==> src/rtl/i2s_tx_mono.sv <==
// ---------------------------------------------------------------------------
// i2s_tx_mono
//
// Purpose: mono I2S transmitter. 16-bit PCM samples from the downsampler are
// queued in a small FIFO. One sample is sent per 32-slot I2S frame, and the
// same word goes out on both the left and right channels. BCLK is divided from
// clk with independent low and high times. Data changes on BCLK falling
// edges, and the MSB is delayed by one slot after each LRCLK transition, as
// standard I2S requires.
//
// Ports:
//   clk              system clock
//   rst_n            asynchronous active-low reset
//   sample_in        signed 16-bit PCM sample
//   sample_in_valid  single-cycle write strobe for sample_in
//   clear_flags      synchronous clear of overflow/underflow
//   i2s_bclk         bit clock (registered)
//   i2s_lrclk        word select, 0 = left, 1 = right (registered)
//   i2s_sdata        serial data (registered)
//   fifo_level       current FIFO occupancy, 0..FIFO_DEPTH
//   overflow         sticky: a write was dropped while the FIFO was full
//   underflow        sticky: a frame started with the FIFO empty
//
// Build option: define I2S_TX_HOLD_LAST_EN to repeat the previous sample on
// underflow. Without it, an underflowed frame transmits silence (16'h0000).
// ---------------------------------------------------------------------------
module i2s_tx_mono #(
  parameter int BCLK_LOW   = 36,
  parameter int BCLK_HIGH  = 35,
  parameter int FIFO_DEPTH = 4
) (
  input  logic                            clk,
  input  logic                            rst_n,
  input  logic signed [15:0]              sample_in,
  input  logic                            sample_in_valid,
  input  logic                            clear_flags,
  output logic                            i2s_bclk,
  output logic                            i2s_lrclk,
  output logic                            i2s_sdata,
  output logic [$clog2(FIFO_DEPTH):0]     fifo_level,
  output logic                            overflow,
  output logic                            underflow
);

  localparam int DATA_W = 16;
  localparam int PERIOD = BCLK_LOW + BCLK_HIGH;
  localparam int CW     = $clog2(PERIOD + 1);
  localparam int PW     = (FIFO_DEPTH > 1) ? $clog2(FIFO_DEPTH) : 1;
  localparam int LW     = $clog2(FIFO_DEPTH) + 1;

  localparam logic [CW-1:0] C_LAST = CW'(PERIOD - 1);
  localparam logic [CW-1:0] C_LOW  = CW'(BCLK_LOW);
  localparam logic [LW-1:0] L_FULL = LW'(FIFO_DEPTH);

  // Timing state
  logic [CW-1:0]            c_q, c_d;
  logic [4:0]               s_q, s_d;
  // Word currently being shifted out
  logic signed [DATA_W-1:0] cur_q, cur_d;
  // FIFO control
  logic [PW-1:0]            rd_ptr_q, rd_ptr_d;
  logic [PW-1:0]            wr_ptr_q, wr_ptr_d;
  logic [LW-1:0]            level_q, level_d;
  // Registered outputs
  logic                     bclk_q, bclk_d;
  logic                     lrclk_q, lrclk_d;
  logic                     sdata_q, sdata_d;
  logic                     ovf_q, ovf_d;
  logic                     unf_q, unf_d;
  // FIFO storage (data only, not reset)
  logic signed [DATA_W-1:0] mem_q [FIFO_DEPTH];

  logic                     fall_evt;
  logic                     pop_evt;
  logic                     pop_ok;
  logic                     wr_ok;
  logic                     fifo_empty;
  logic                     fifo_full;
  logic [3:0]               bit_idx;

  always_comb begin
    fall_evt   = (c_q == C_LAST);
    c_d        = fall_evt ? '0 : c_q + CW'(1);
    s_d        = fall_evt ? s_q + 5'd1 : s_q;

    // A new word is fetched on the falling edge that enters slot 1.
    pop_evt    = fall_evt && (s_q == 5'd0);
    fifo_empty = (level_q == '0);
    fifo_full  = (level_q == L_FULL);
    pop_ok     = pop_evt && !fifo_empty;
    // Full and empty are judged on the pre-cycle state. A pop in the same
    // cycle frees a slot on a full FIFO, but a write never bypasses into an
    // empty FIFO's pop.
    wr_ok      = sample_in_valid && (!fifo_full || pop_ok);

    cur_d      = cur_q;
    if (pop_ok) begin
      cur_d = mem_q[rd_ptr_q];
    end else if (pop_evt) begin
`ifdef I2S_TX_HOLD_LAST_EN
      cur_d = cur_q;
`else
      cur_d = '0;
`endif
    end

    rd_ptr_d = pop_ok ? rd_ptr_q + PW'(1) : rd_ptr_q;
    wr_ptr_d = wr_ok  ? wr_ptr_q + PW'(1) : wr_ptr_q;

    level_d = level_q;
    unique case ({wr_ok, pop_ok})
      2'b10:   level_d = level_q + LW'(1);
      2'b01:   level_d = level_q - LW'(1);
      default: level_d = level_q;
    endcase

    // A flag that is set in the same cycle as clear_flags stays set.
    ovf_d = (sample_in_valid && !wr_ok) || (ovf_q && !clear_flags);
    unf_d = (pop_evt && !pop_ok)        || (unf_q && !clear_flags);

    // (16 - s) mod 16 is the 4-bit two's complement of s. This places the
    // MSB at slots 1 and 17 and the LSB at slots 16 and 0.
    bit_idx = 4'd0 - s_d[3:0];
    sdata_d = cur_d[bit_idx];
    bclk_d  = (c_d >= C_LOW);
    lrclk_d = s_d[4];
  end

  always_ff @(posedge clk or negedge rst_n) begin
    if (!rst_n) begin
      c_q      <= '0;
      s_q      <= '0;
      cur_q    <= '0;
      rd_ptr_q <= '0;
      wr_ptr_q <= '0;
      level_q  <= '0;
      bclk_q   <= 1'b0;
      lrclk_q  <= 1'b0;
      sdata_q  <= 1'b0;
      ovf_q    <= 1'b0;
      unf_q    <= 1'b0;
    end else begin
      c_q      <= c_d;
      s_q      <= s_d;
      cur_q    <= cur_d;
      rd_ptr_q <= rd_ptr_d;
      wr_ptr_q <= wr_ptr_d;
      level_q  <= level_d;
      bclk_q   <= bclk_d;
      lrclk_q  <= lrclk_d;
      sdata_q  <= sdata_d;
      ovf_q    <= ovf_d;
      unf_q    <= unf_d;
    end
  end

  always_ff @(posedge clk) begin
    if (wr_ok) begin
      mem_q[wr_ptr_q] <= sample_in;
    end
  end

  assign i2s_bclk   = bclk_q;
  assign i2s_lrclk  = lrclk_q;
  assign i2s_sdata  = sdata_q;
  assign fifo_level = level_q;
  assign overflow   = ovf_q;
  assign underflow  = unf_q;

endmodule
==> config.mk <==
export PLATFORM = ihp-sg13g2
export DESIGN_NAME = i2s_tx_mono
export DESIGN_NICKNAME = d
export VERILOG_FILES = /design/src/rtl/i2s_tx_mono.sv
export SDC_FILE = /design/constraint.sdc
export NUM_CORES = 1
export LEC_CHECK = 0
export BUFFER_PORTS_ARGS = -buffer_cell sg13g2_buf_2
export CAP_MARGIN = 15
export CORE_UTILIZATION = 60
export DETAILED_ROUTE_END_ITERATION = 12
export PLACE_DENSITY = 0.82
export SLEW_MARGIN = 20
export SYNTH_ARGS = -nofsm -noshare
export SYNTH_HDL_FRONTEND = slang
export SYNTH_SLANG_ARGS = --single-unit
export TNS_END_PERCENT = 30
==> constraint.sdc <==
create_clock -name clk -period 2 [get_ports clk]
set_input_delay 0.2 -clock clk [delete_from_list [all_inputs] [get_ports clk]]
set_output_delay 0.2 -clock clk [all_outputs]
set_load 0.005 [all_outputs]
==> ihp-sg13g2_excerpts/config.mk <==
# Excerpt of ihp-sg13g2/config.mk
# A value set with ?= is a default, which the design's own settings replace.
export DONT_USE_CELLS += \
sg13g2_lgcp_1 \
sg13g2_sighold \
sg13g2_slgcp_1 \
sg13g2_dfrbp_2
export MIN_ROUTING_LAYER    ?= Metal2
export MAX_ROUTING_LAYER    ?= Metal5
==> ihp-sg13g2_excerpts/tech.lef <==
# Excerpt of ihp-sg13g2/lef/sg13g2_tech.lef
LAYER Metal2
  TYPE ROUTING ;
  DIRECTION VERTICAL ;
  PITCH 0.48 ;
  WIDTH 0.20 ;
END Metal2
LAYER Metal3
  TYPE ROUTING ;
  DIRECTION HORIZONTAL ;
  PITCH 0.42 ;
  WIDTH 0.20 ;
END Metal3
LAYER Metal4
  TYPE ROUTING ;
  DIRECTION VERTICAL ;
  PITCH 0.48 ;
  WIDTH 0.20 ;
END Metal4
LAYER Metal5
  TYPE ROUTING ;
  DIRECTION HORIZONTAL ;
  PITCH 0.42 ;
  WIDTH 0.20 ;
END Metal5
# Excerpt of ihp-sg13g2/lef/sg13g2_stdcell.lef
SITE CoreSite
  CLASS CORE ;
  SIZE 0.48 BY 3.78 ;
END CoreSite
==> ihp-sg13g2_excerpts/setRC.tcl <==
# Excerpt of ihp-sg13g2/setRC.tcl
# kohm/um and pF/um, for estimates until the routed wires are extracted.
set_layer_rc -layer Metal2 -resistance 2.53519E-03 -capacitance 1.69121E-04
set_layer_rc -layer Metal3 -resistance 1.54329E-03 -capacitance 1.82832E-04
set_layer_rc -layer Metal4 -resistance 6.31424E-04 -capacitance 1.66454E-04
set_layer_rc -layer Metal5 -resistance 6.84051E-04 -capacitance 8.57431E-05
set_wire_rc -signal -resistance 2.07259E-03 -capacitance 1.73072E-04
set_wire_rc -clock -resistance 2.48603E-03 -capacitance 1.44812E-04
==> ihp-sg13g2_excerpts/cells.lib <==
/* Excerpt of the cell library that the flow read, with its values unchanged. Cells: for some kinds
   of gate, the type with the most instances after synthesis. Some cells of the worst setup path
   after layout are included. Delay tables are given for some arcs of that path. Of an arc's
   conditions, only those that set its delay on the path are kept. Other cells, attributes and
   tables are omitted. */
/* ihp-sg13g2/lib/sg13g2_stdcell_typ_1p20V_25C.lib */
library (sg13g2_stdcell_typ_1p20V_25C) {
  delay_model : table_lookup;
  capacitive_load_unit (1,pf);
  leakage_power_unit : "1pW";
  time_unit : "1ns";
  voltage_unit : "1V";
  input_threshold_pct_fall : 50;
  input_threshold_pct_rise : 50;
  nom_temperature : 25;
  nom_voltage : 1.2;
  output_threshold_pct_fall : 50;
  output_threshold_pct_rise : 50;
  slew_lower_threshold_pct_fall : 20;
  slew_lower_threshold_pct_rise : 20;
  slew_upper_threshold_pct_fall : 80;
  slew_upper_threshold_pct_rise : 80;
  operating_conditions (sg13g2_stdcell_typ_1p20V_25C) {
    process : 1;
    temperature : 25;
    voltage : 1.2;
  }
  lu_table_template (TIMING_DELAY_7x7ds1) {
    variable_1 : input_net_transition;
    variable_2 : total_output_net_capacitance;
  }
  cell (sg13g2_dfrbpq_1) {
    area : 48.9888;
    cell_leakage_power : 510.516;
    pin (Q) {
      direction : "output";
      function : "IQ";
      timing () {
        related_pin : "CLK";
        timing_sense : non_unate;
        timing_type : rising_edge;
        cell_rise (TIMING_DELAY_7x7ds1) {
          index_1 ("0.0186, 0.0966, 0.174, 0.3294, 0.6408, 1.263, 2.5074");
          index_2 ("0.001, 0.0234, 0.039, 0.0648, 0.108, 0.18, 0.3");
          values ( \
            "0.156312, 0.221556, 0.264872, 0.336742, 0.456284, 0.655461, 0.98727", \
            "0.193883, 0.259702, 0.303134, 0.374646, 0.494267, 0.693571, 1.02603", \
            "0.219552, 0.28525, 0.328671, 0.400172, 0.519756, 0.718981, 1.05283", \
            "0.258003, 0.323679, 0.367198, 0.438686, 0.558207, 0.75734, 1.0894", \
            "0.313349, 0.378983, 0.422406, 0.494019, 0.613563, 0.812697, 1.14462", \
            "0.389671, 0.455303, 0.498808, 0.570266, 0.689911, 0.889149, 1.22102", \
            "0.492522, 0.55849, 0.601935, 0.673454, 0.793027, 0.992345, 1.32417" \
          );
        }
      }
    }
    pin (CLK) {
      direction : "input";
      capacitance : 0.00276968;
    }
    pin (D) {
      direction : "input";
      capacitance : 0.00141962;
    }
    pin (RESET_B) {
      direction : "input";
      capacitance : 0.00508666;
    }
    ff (IQ,IQN) {
      clear : "RESET_B'";
      clocked_on : "CLK";
      next_state : "D";
    }
  }
  cell (sg13g2_mux2_1) {
    area : 18.144;
    cell_leakage_power : 246.339;
    pin (X) {
      direction : "output";
      function : "(!S*A0)+(S*A1)";
      timing () {
        related_pin : "S";
        timing_sense : negative_unate;
        timing_type : combinational;
        when : "(A0 * !A1)";
        cell_fall (TIMING_DELAY_7x7ds1) {
          index_1 ("0.0186, 0.0966, 0.174, 0.3294, 0.6408, 1.263, 2.5074");
          index_2 ("0.001, 0.0234, 0.039, 0.0648, 0.108, 0.18, 0.3");
          values ( \
            "0.138607, 0.204684, 0.240811, 0.299048, 0.395457, 0.555442, 0.821987", \
            "0.171992, 0.237997, 0.274246, 0.332492, 0.428918, 0.58914, 0.855724", \
            "0.193266, 0.259153, 0.295551, 0.353757, 0.450214, 0.610351, 0.876965", \
            "0.223782, 0.289763, 0.326061, 0.384371, 0.480781, 0.640974, 0.90745", \
            "0.268417, 0.334422, 0.370815, 0.429111, 0.525507, 0.685743, 0.952196", \
            "0.330238, 0.396961, 0.433315, 0.491585, 0.588106, 0.748273, 1.01484", \
            "0.412935, 0.481315, 0.517845, 0.576458, 0.672935, 0.833431, 1.0999" \
          );
        }
      }
    }
    pin (A0) {
      direction : "input";
      capacitance : 0.00278055;
    }
    pin (A1) {
      direction : "input";
      capacitance : 0.00288461;
    }
    pin (S) {
      direction : "input";
      capacitance : 0.00505031;
    }
  }
  cell (sg13g2_nand2_1) {
    area : 7.2576;
    cell_leakage_power : 81.2456;
    pin (Y) {
      direction : "output";
      function : "!(A*B)";
    }
    pin (A) {
      direction : "input";
      capacitance : 0.00288593;
    }
    pin (B) {
      direction : "input";
      capacitance : 0.00297812;
    }
  }
  cell (sg13g2_nand3_1) {
    area : 9.072;
    pin (Y) {
      direction : "output";
      function : "!(A*B*C)";
      timing () {
        related_pin : "B";
        timing_sense : negative_unate;
        timing_type : combinational;
        cell_rise (TIMING_DELAY_7x7ds1) {
          index_1 ("0.0186, 0.0966, 0.174, 0.3294, 0.6408, 1.263, 2.5074");
          index_2 ("0.001, 0.0234, 0.039, 0.0648, 0.108, 0.18, 0.3");
          values ( \
            "0.0295372, 0.0930953, 0.136422, 0.208544, 0.327595, 0.527243, 0.85908", \
            "0.057047, 0.136423, 0.18092, 0.252667, 0.372284, 0.571684, 0.903882", \
            "0.0721303, 0.171405, 0.220565, 0.294749, 0.414805, 0.614123, 0.946171", \
            "0.0919035, 0.226326, 0.287454, 0.373062, 0.500542, 0.702267, 1.03455", \
            "0.116275, 0.306293, 0.388494, 0.499949, 0.652717, 0.873069, 1.21365", \
            "0.142293, 0.409546, 0.527117, 0.676919, 0.880621, 1.15463, 1.53984", \
            "0.164137, 0.535143, 0.703779, 0.922972, 1.20536, 1.57533, 2.06682" \
          );
        }
      }
    }
    pin (A) {
      direction : "input";
      capacitance : 0.00287977;
    }
    pin (B) {
      direction : "input";
      capacitance : 0.00300949;
    }
    pin (C) {
      direction : "input";
      capacitance : 0.00297917;
    }
  }
}
# == Yosys cells after proc, flatten, opt, wreduce, memory -nomap -nowiden ==
# Memory sizes are Yosys's and may differ from the RTL's.
# Index checks and enable logic that the tools add are counted.
# op_classes
order_cmp,2
n_mux,9
reduce_logical,18
addsub,7
eq_ne,4
# op_table
cell,count
two-way mux 16 bit,2
adder 7 x 1 -> 7 bit (second input constant),1
== test 7 bit (second input constant),1
>= comparator 7 x 6 -> 1 bit (second input constant),1
logical AND 1 bit,7
two-way mux 7 bit,1
one-hot mux 3 bit (2 select lines),1
adder 5 x 1 -> 5 bit (second input constant),1
zero test 1 bit,5
zero test 5 bit,1
< comparator 4 x 5 -> 1 bit (second input constant),1
two-way mux 5 bit,1
adder 2 x 1 -> 2 bit (second input constant),2
binary-select mux 1 bit (select 4 bit),1
subtractor 1 x 4 -> 4 bit (first input constant),1
adder 3 x 1 -> 3 bit (second input constant),1
== test 3 bit (second input constant),1
zero test 3 bit,1
logical OR 1 bit,3
two-way mux 1 bit,3
subtractor 3 x 1 -> 3 bit (second input constant),1
== test 2 x 1 -> 1 bit (second input constant),1
== test 2 bit (second input constant),1
nonzero test 2 bit,1
# totals
reg_bits,40
out_inout_bits,8
n_memories,1
ram_bits,64
wordCells,52
# mem_list
name,depth,width,read_ports,rd_ports_with_merged_regs,wr,line,text
mem_q,4,16,1,0,1,71,logic signed [DATA_W-1:0] mem_q [FIFO_DEPTH];

# == Depth between registers and ports, before layout ==
# depth
depth_word,8
ltp_mapped,11

# == Worst setup path after synthesis ==
# Ideal clock, no wire load.
# synth_path
path_type,register -> register
start,reg rd_ptr_q[1]
end,"reg sdata_q, in the netlist i2s_sdata"
stages_incl_launch_ff,8
arrival_ns,1.344
t_required_ns,1.881
slack_ns,0.537
period_less_slack_ns,1.463
path_cell_list,dfrbpq_1 -> buf_2 -> buf_1 -> mux4_1 -> nand2b_1 -> a21oi_1 -> or3_1 -> a21o_1
# synth_between
elab_chain_cells,4
# synth_lines
item,line,text
from (decl),61,"logic [PW-1:0] rd_ptr_q, rd_ptr_d;"
from (signal assigned),146,rd_ptr_q <= rd_ptr_d;
memory read (4 x 16 bit),n/a,
two-way mux 16 bit,97,if (pop_ok) begin
binary-select mux 1 bit (select 4 bit),124,sdata_d = cur_d[bit_idx];
two-way mux 1 bit (implied by the code),124,
net sdata_d,67,"logic sdata_q, sdata_d;"
to (signal assigned),151,sdata_q <= sdata_d;
to (decl),67,
# The timed path passes the listed nets, and every way through them passes these cells. The select of a mux whose other input is x is not followed.
# A chain may end at the register's enable or synchronous reset.

# == Worst setup path after layout ==
# layout_path
start,reg c_q[1]
end,mem mem_q[2][2]
# layout_between
elab_chain_cells,7
# layout_lines
item,line,text
from (decl),56,"logic [CW-1:0] c_q, c_d;"
from (signal assigned),131,c_q <= '0;
from (signal assigned),143,c_q <= c_d;
== test 7 bit,82,fall_evt = (c_q == C_LAST);
logical AND 1 bit,87,pop_evt = fall_evt && (s_q == 5'd0);
logical AND 1 bit,90,pop_ok = pop_evt && !fifo_empty;
logical OR 1 bit,94,wr_ok = sample_in_valid && (!fifo_full || pop_ok);
logical AND 1 bit,94,
two-way mux 1 bit,158,if (wr_ok) begin
two-way mux 1 bit (implied by the code),159,mem_q[wr_ptr_q] <= sample_in;
to (decl),71,
# Every way passes these cells.

# == Cells and area after synthesis, for the excerpt's cell types ==
# synth_cells_by_type
lib_cell,count,area_um2
dfrbpq_1,103,5045.8
mux2_1,66,1197.5
nand2_1,24,174.2
nand3_1,15,136.1
other types (28),189,2407.3
total,397,8960.9

# == Worst setup path after layout, arc by arc ==
# Extracted parasitics: loads include the wires, and delays are computed at the effective capacitance, not at the whole load.
# layout_path_start
path_type,register -> register
launch_clk_at_ns,0.3375
# layout_path_arcs
lib_cell,arc,edge_in_out,wire_delay_in_ns,in_slew_ns,load_pF,arc_delay_ns,out_arrival_ns
dfrbpq_1,CLK to Q,rise to rise,0.0000,0.0356,0.0186,0.2156,0.5532
nor2b_2,B_N to Y,rise to rise,0.0002,0.0830,0.0097,0.1356,0.6890
nand4_1,B to Y,rise to fall,0.0001,0.0636,0.0142,0.1933,0.8824
or2_1,A to X,fall to fall,0.0002,0.1886,0.0324,0.2334,1.1161
nand3_1,B to Y,fall to rise,0.0005,0.1128,0.0144,0.1099,1.2265
nand2_2,B to Y,rise to fall,0.0003,0.0869,0.0184,0.0965,1.3232
nor3_1,C to Y,fall to rise,0.0002,0.0741,0.0245,0.2862,1.6097
buf_1,A to X,rise to rise,0.0006,0.3307,0.0343,0.2331,1.8434
mux2_1,S to X,rise to fall,0.0003,0.1467,0.0050,0.1975,2.0413
# layout_capture
arrival_ns,2.0413
t_required_ns,2.2212
slack_ns,0.1799

==> Flow_metrics.wiki <==
{| class="wikitable"
! Metric !! Value
|-
| Worst relative slew slack || between 80% and 90%
|-
| Postcts setup bufs || 0
|-
| Count of antenna diodes in the layout || 0
|-
| Kind of launch point of the worst setup path || register
|-
| Port Buf Inserts || 27
|-
| Worst Max-Slew Pin Slew || between 300 and 400 ps
|-
| Total count of hold-check failures in the final report || 0
|-
| CP peak stage delay || between 200 and 300 ps
|-
| H-tree levels || 4
|-
| Mapped Area || approximately 9000 um^2
|-
| TAP cells || 0
|-
| CTS-repair resized insts || 0
|-
| Inserted Clock Buffers || 17
|-
| Quantity of hold-fixing buffers added after cts || 0
|-
| Nets || between 500 and 600
|-
| Source-to-sink clock delay at the later pin of the worst-skew pair || around 340 ps
|-
| Global-route track usage on Metal4 || less than 1%
|-
| GRT overflow || 0
|-
| Power density over cell area || 612 nW/um^2
|-
| Violated checks || max-fanout violations
|-
| Number of antenna violations at the first check in global routing || 0
|-
| Routed length on Metal3 || between 5 and 6 mm
|-
| Kind of end point of the critical path || register
|-
| Number of remaining DRC errors || 0
|-
| Worst reg2reg endpoint || mem_q[2][2]$_DFFE_PP_
|-
| Fin. max-slew vios || 0
|-
| Leakage || about 330 nW
|-
| Global-route usage over all layers || under 10%
|-
| Total die area || between 20000 and 25000 um^2
|-
| Critical path data arrival time || between 2000 and 2500 ps
|-
| Achievable clock frequency || around 0.55 GHz
|-
| Depth of the worst register-to-register path || 8
|-
| Wirelength, routed || between 10 and 15 mm
|-
| Fin Setup TNS || 0 ps
|-
| Endpoint with the worst hold slack || overflow$_DFF_PN0_
|-
| # IOs || 28
|-
| Site Rows || 31
|-
| Cell breakdown of the critical path || nor2b_2 > nand4_1 > or2_1 > nand3_1 > nand2_2 > nor3_1 > buf_1 > mux2_1
|-
| MaxCap Viol Count || 0
|-
| GRT Metal2 Usage || 22.4%
|-
| Post-route ant nets || 0
|-
| Number of violations reported at the end of detailed-routing iteration 0 || 249
|-
| Post-synthesis sequential area ratio || 56.3%
|-
| Area overhead of the layout relative to synthesis || 12.0%
|-
| Post-Syn Area per Cell || around 23 um^2
|-
| Final weighted congestion in routability-driven placement || 0.510
|-
| Placed wire-length estimate after detailed placement || 10.7 mm
|-
| Wire length of the first global-routing pass || between 20 and 25 mm
|-
| R2R Path Start || c_q[1]$_DFF_PN0_
|-
| Time the final worst path needs with I/O delays and setup || approximately 1800 ps
|-
| Share of the clock period used by the worst path || about 90%
|-
| Setup slack of the most critical reg-to-reg path || roughly 180 ps
|-
| Worst EP required || between 2000 and 2500 ps
|-
| Result of the run || finished with violations
|-
| Vertical extent of the die || between 150 and 200 um
|-
| Metal4 WL post-DR || 559 um
|-
| Instance area at placement || between 9000 and 10000 um^2
|-
| Clk_skew || ~3.7 ps
|-
| Die width || 157 um
|-
| Wire length on Metal2 || between 7 and 8 mm
|-
| Clock sinks || about 100
|-
| Number of global-route vias before repair || ~3500
|-
| Worst hold-check path type || primary input to register
|-
| Root buf cell || buf_4
|-
| Clock buffer depth || 2
|-
| TritonCTS clock tree || done
|-
| Initial Utilization || a little over three fifths
|-
| Max-fanout violation count || 1
|-
| Yosys Warn Count || 1
|-
| Yosys cell types || 32
|-
| Pin count of the biggest net entering global routing || 17
|-
| Count of cells along the worst hold path || 2
|-
| Max IR drop VDD || just under 0.007 V
|-
| Fraction of layout cells with a size suffix above 1 || 11.2%
|-
| Post-DR wirelength/cell || 27.2 um
|-
| Clock transition time at the flip-flop clock pins of the worst setup and hold paths || 40 ps
|-
| Count of endpoints failing setup in the final report || 0
|-
| Critical path class || register to register
|-
| Slowest stage cell, crit path || nor3_1
|-
| Main synth FF type || dfrbpq_1
|-
| Final instance area || around 10000 um^2
|-
| CP Max Fanout || 8
|-
| Placeable core region || ~14000 um^2
|-
| Unrepaired setup endpoints after global routing || false
|-
| Seq cells post-synth || approximately 100
|-
| Metal3 layer usage reported by global route || between 10% and 20%
|-
| Worst min-delay path startpoint || clear_flags
|-
| Synth Instances || slightly below 400
|-
| Most utilized layer in the global route result || Metal2
|-
| Via count || 3365
|-
| Post-detailed-route via-to-cell ratio || about 6.5
|-
| First-pass iteration count of the detailed router || 4
|}
==> synth_stat cells (2+ instances only) <==
master,count,share of area [%]
nor4_1,2,0.24
nand2_2,2,0.24
a21o_1,2,0.28
nor2b_1,4,0.40
nor2b_2,3,0.43
buf_4,4,0.65
inv_1,20,1.2
o21ai_1,9,0.91
and2_1,2,0.20
nor2_1,11,0.89
dfrbpq_1,103,56
or2_1,5,0.51
buf_2,6,0.61
xnor2_1,15,2.4
a221oi_1,6,0.97
xor2_1,4,0.65
nand2b_1,4,0.40
nand4_1,10,1.2
buf_8,5,1.3
or3_1,2,0.28
mux2_1,66,13
nand2_1,24,1.9
nand3_1,15,1.5
a22oi_1,11,1.3
mux4_1,16,6.8
a21oi_1,16,1.6
nor3_1,14,1.4
buf_1,12,0.97
==> cells by family after synthesis <==
logic type	after synthesis	share of synthesized area, %
XOR/XNOR	19	3.08
other	1	0.0810
flip-flops	103	56.3
AO/OA/AOI/OAI	44	5.12
multiplexers	82	20.2
AND/OR/NAND/NOR	100	9.98
buffers and inverters	48	5.26
==> metal layers <==
| metal | part of all wire, % | up-vias |
|---|---|---|
| Metal5 | 0 | - |
| Metal3 | 41 | 103 |
| Metal2 | 55 | 1574 |
| Metal4 | 4.0 | 0 |
| Metal1 | - | 1688 |
==> stage by stage <==
step | std cells | power, mW | util (%) | setup WS (ps) | hold WS, ps
after CTS | 520 | 6.17 | 70.3 | 151 | 12.2
after global placement | 494 | 4.99 | 67.2 | 263 | 283
final | 520 | 6.15 | 70.3 | 180 | 23.4
after detailed placement | 494 | 5.06 | 67.2 | 181 | 289
after floorplan | 460 | 4.80 | - | 537 | 270
after global routing | 520 | 6.40 | 70.3 | 7.14 | 3.54
==> worst max-delay path: cells and delay by family, from the launching register on <==
kind	cells	cell delay, ps
buf+inv	1	230
flops	1	220
mux	1	200
simple gates	6	1060
==> power by group <==
part / switching, mW / internal, mW
clock: 0.487 / 0.618
sequential: 0.284 / 3.74
combinational: 0.346 / 0.674
==> flip-flops by register name, indices dropped and copies added (netlist names) <==
register / cells
c_q: 7
cur_q: 16
fifo_level: 3
i2s_bclk: 1
i2s_lrclk: 1
i2s_sdata: 1
mem_q: 64
overflow: 1
rd_ptr_q: 2
s_q: 4
underflow: 1
wr_ptr_q: 2
==> cell type report <==
class	count	area, um^2
Sequential cell	103	5050
Tie cell	64	464
Timing Repair Buffer	62	541
Multi-Input combinational cell	245	3440
Clock buffer	17	392
Clock inverter	9	49.0
Inverter	20	109
Fill cell	600	4250
==> cells in the final DEF (no fill, tap or decap), types with 5 or more instances in the layout <==
cell type and count:
nor3_1 14, nand3_1 15, o21ai_1 9, nand4_1 10, a221oi_1 6, buf_1 28, mux2_1 66, a22oi_1 11
tiehi 64, a21oi_1 16, nand2_1 24, mux4_1 16, inv_1 29, or2_1 5, buf_8 18, buf_2 32
dfrbpq_1 103, nor2_1 10, xnor2_1 15
==> worst max-delay path by stage <==
stage / to / cells past startpoint / slack [ps] / from
after floorplan: i2s_sdata$_DFF_PN0_ / 7 / 540 / rd_ptr_q[1]$_DFFE_PN0P_
after global placement: mem_q[1][10]$_DFFE_PP_ / 8 / 260 / c_q[1]$_DFF_PN0_
after detailed placement: mem_q[1][10]$_DFFE_PP_ / 8 / 180 / c_q[1]$_DFF_PN0_
after CTS: mem_q[1][10]$_DFFE_PP_ / 8 / 150 / c_q[1]$_DFF_PN0_
after global routing: mem_q[2][4]$_DFFE_PP_ / 8 / 7 / c_q[1]$_DFF_PN0_
final: mem_q[2][2]$_DFFE_PP_ / 8 / 180 / c_q[1]$_DFF_PN0_
Power figures use the tool's default switching activity.
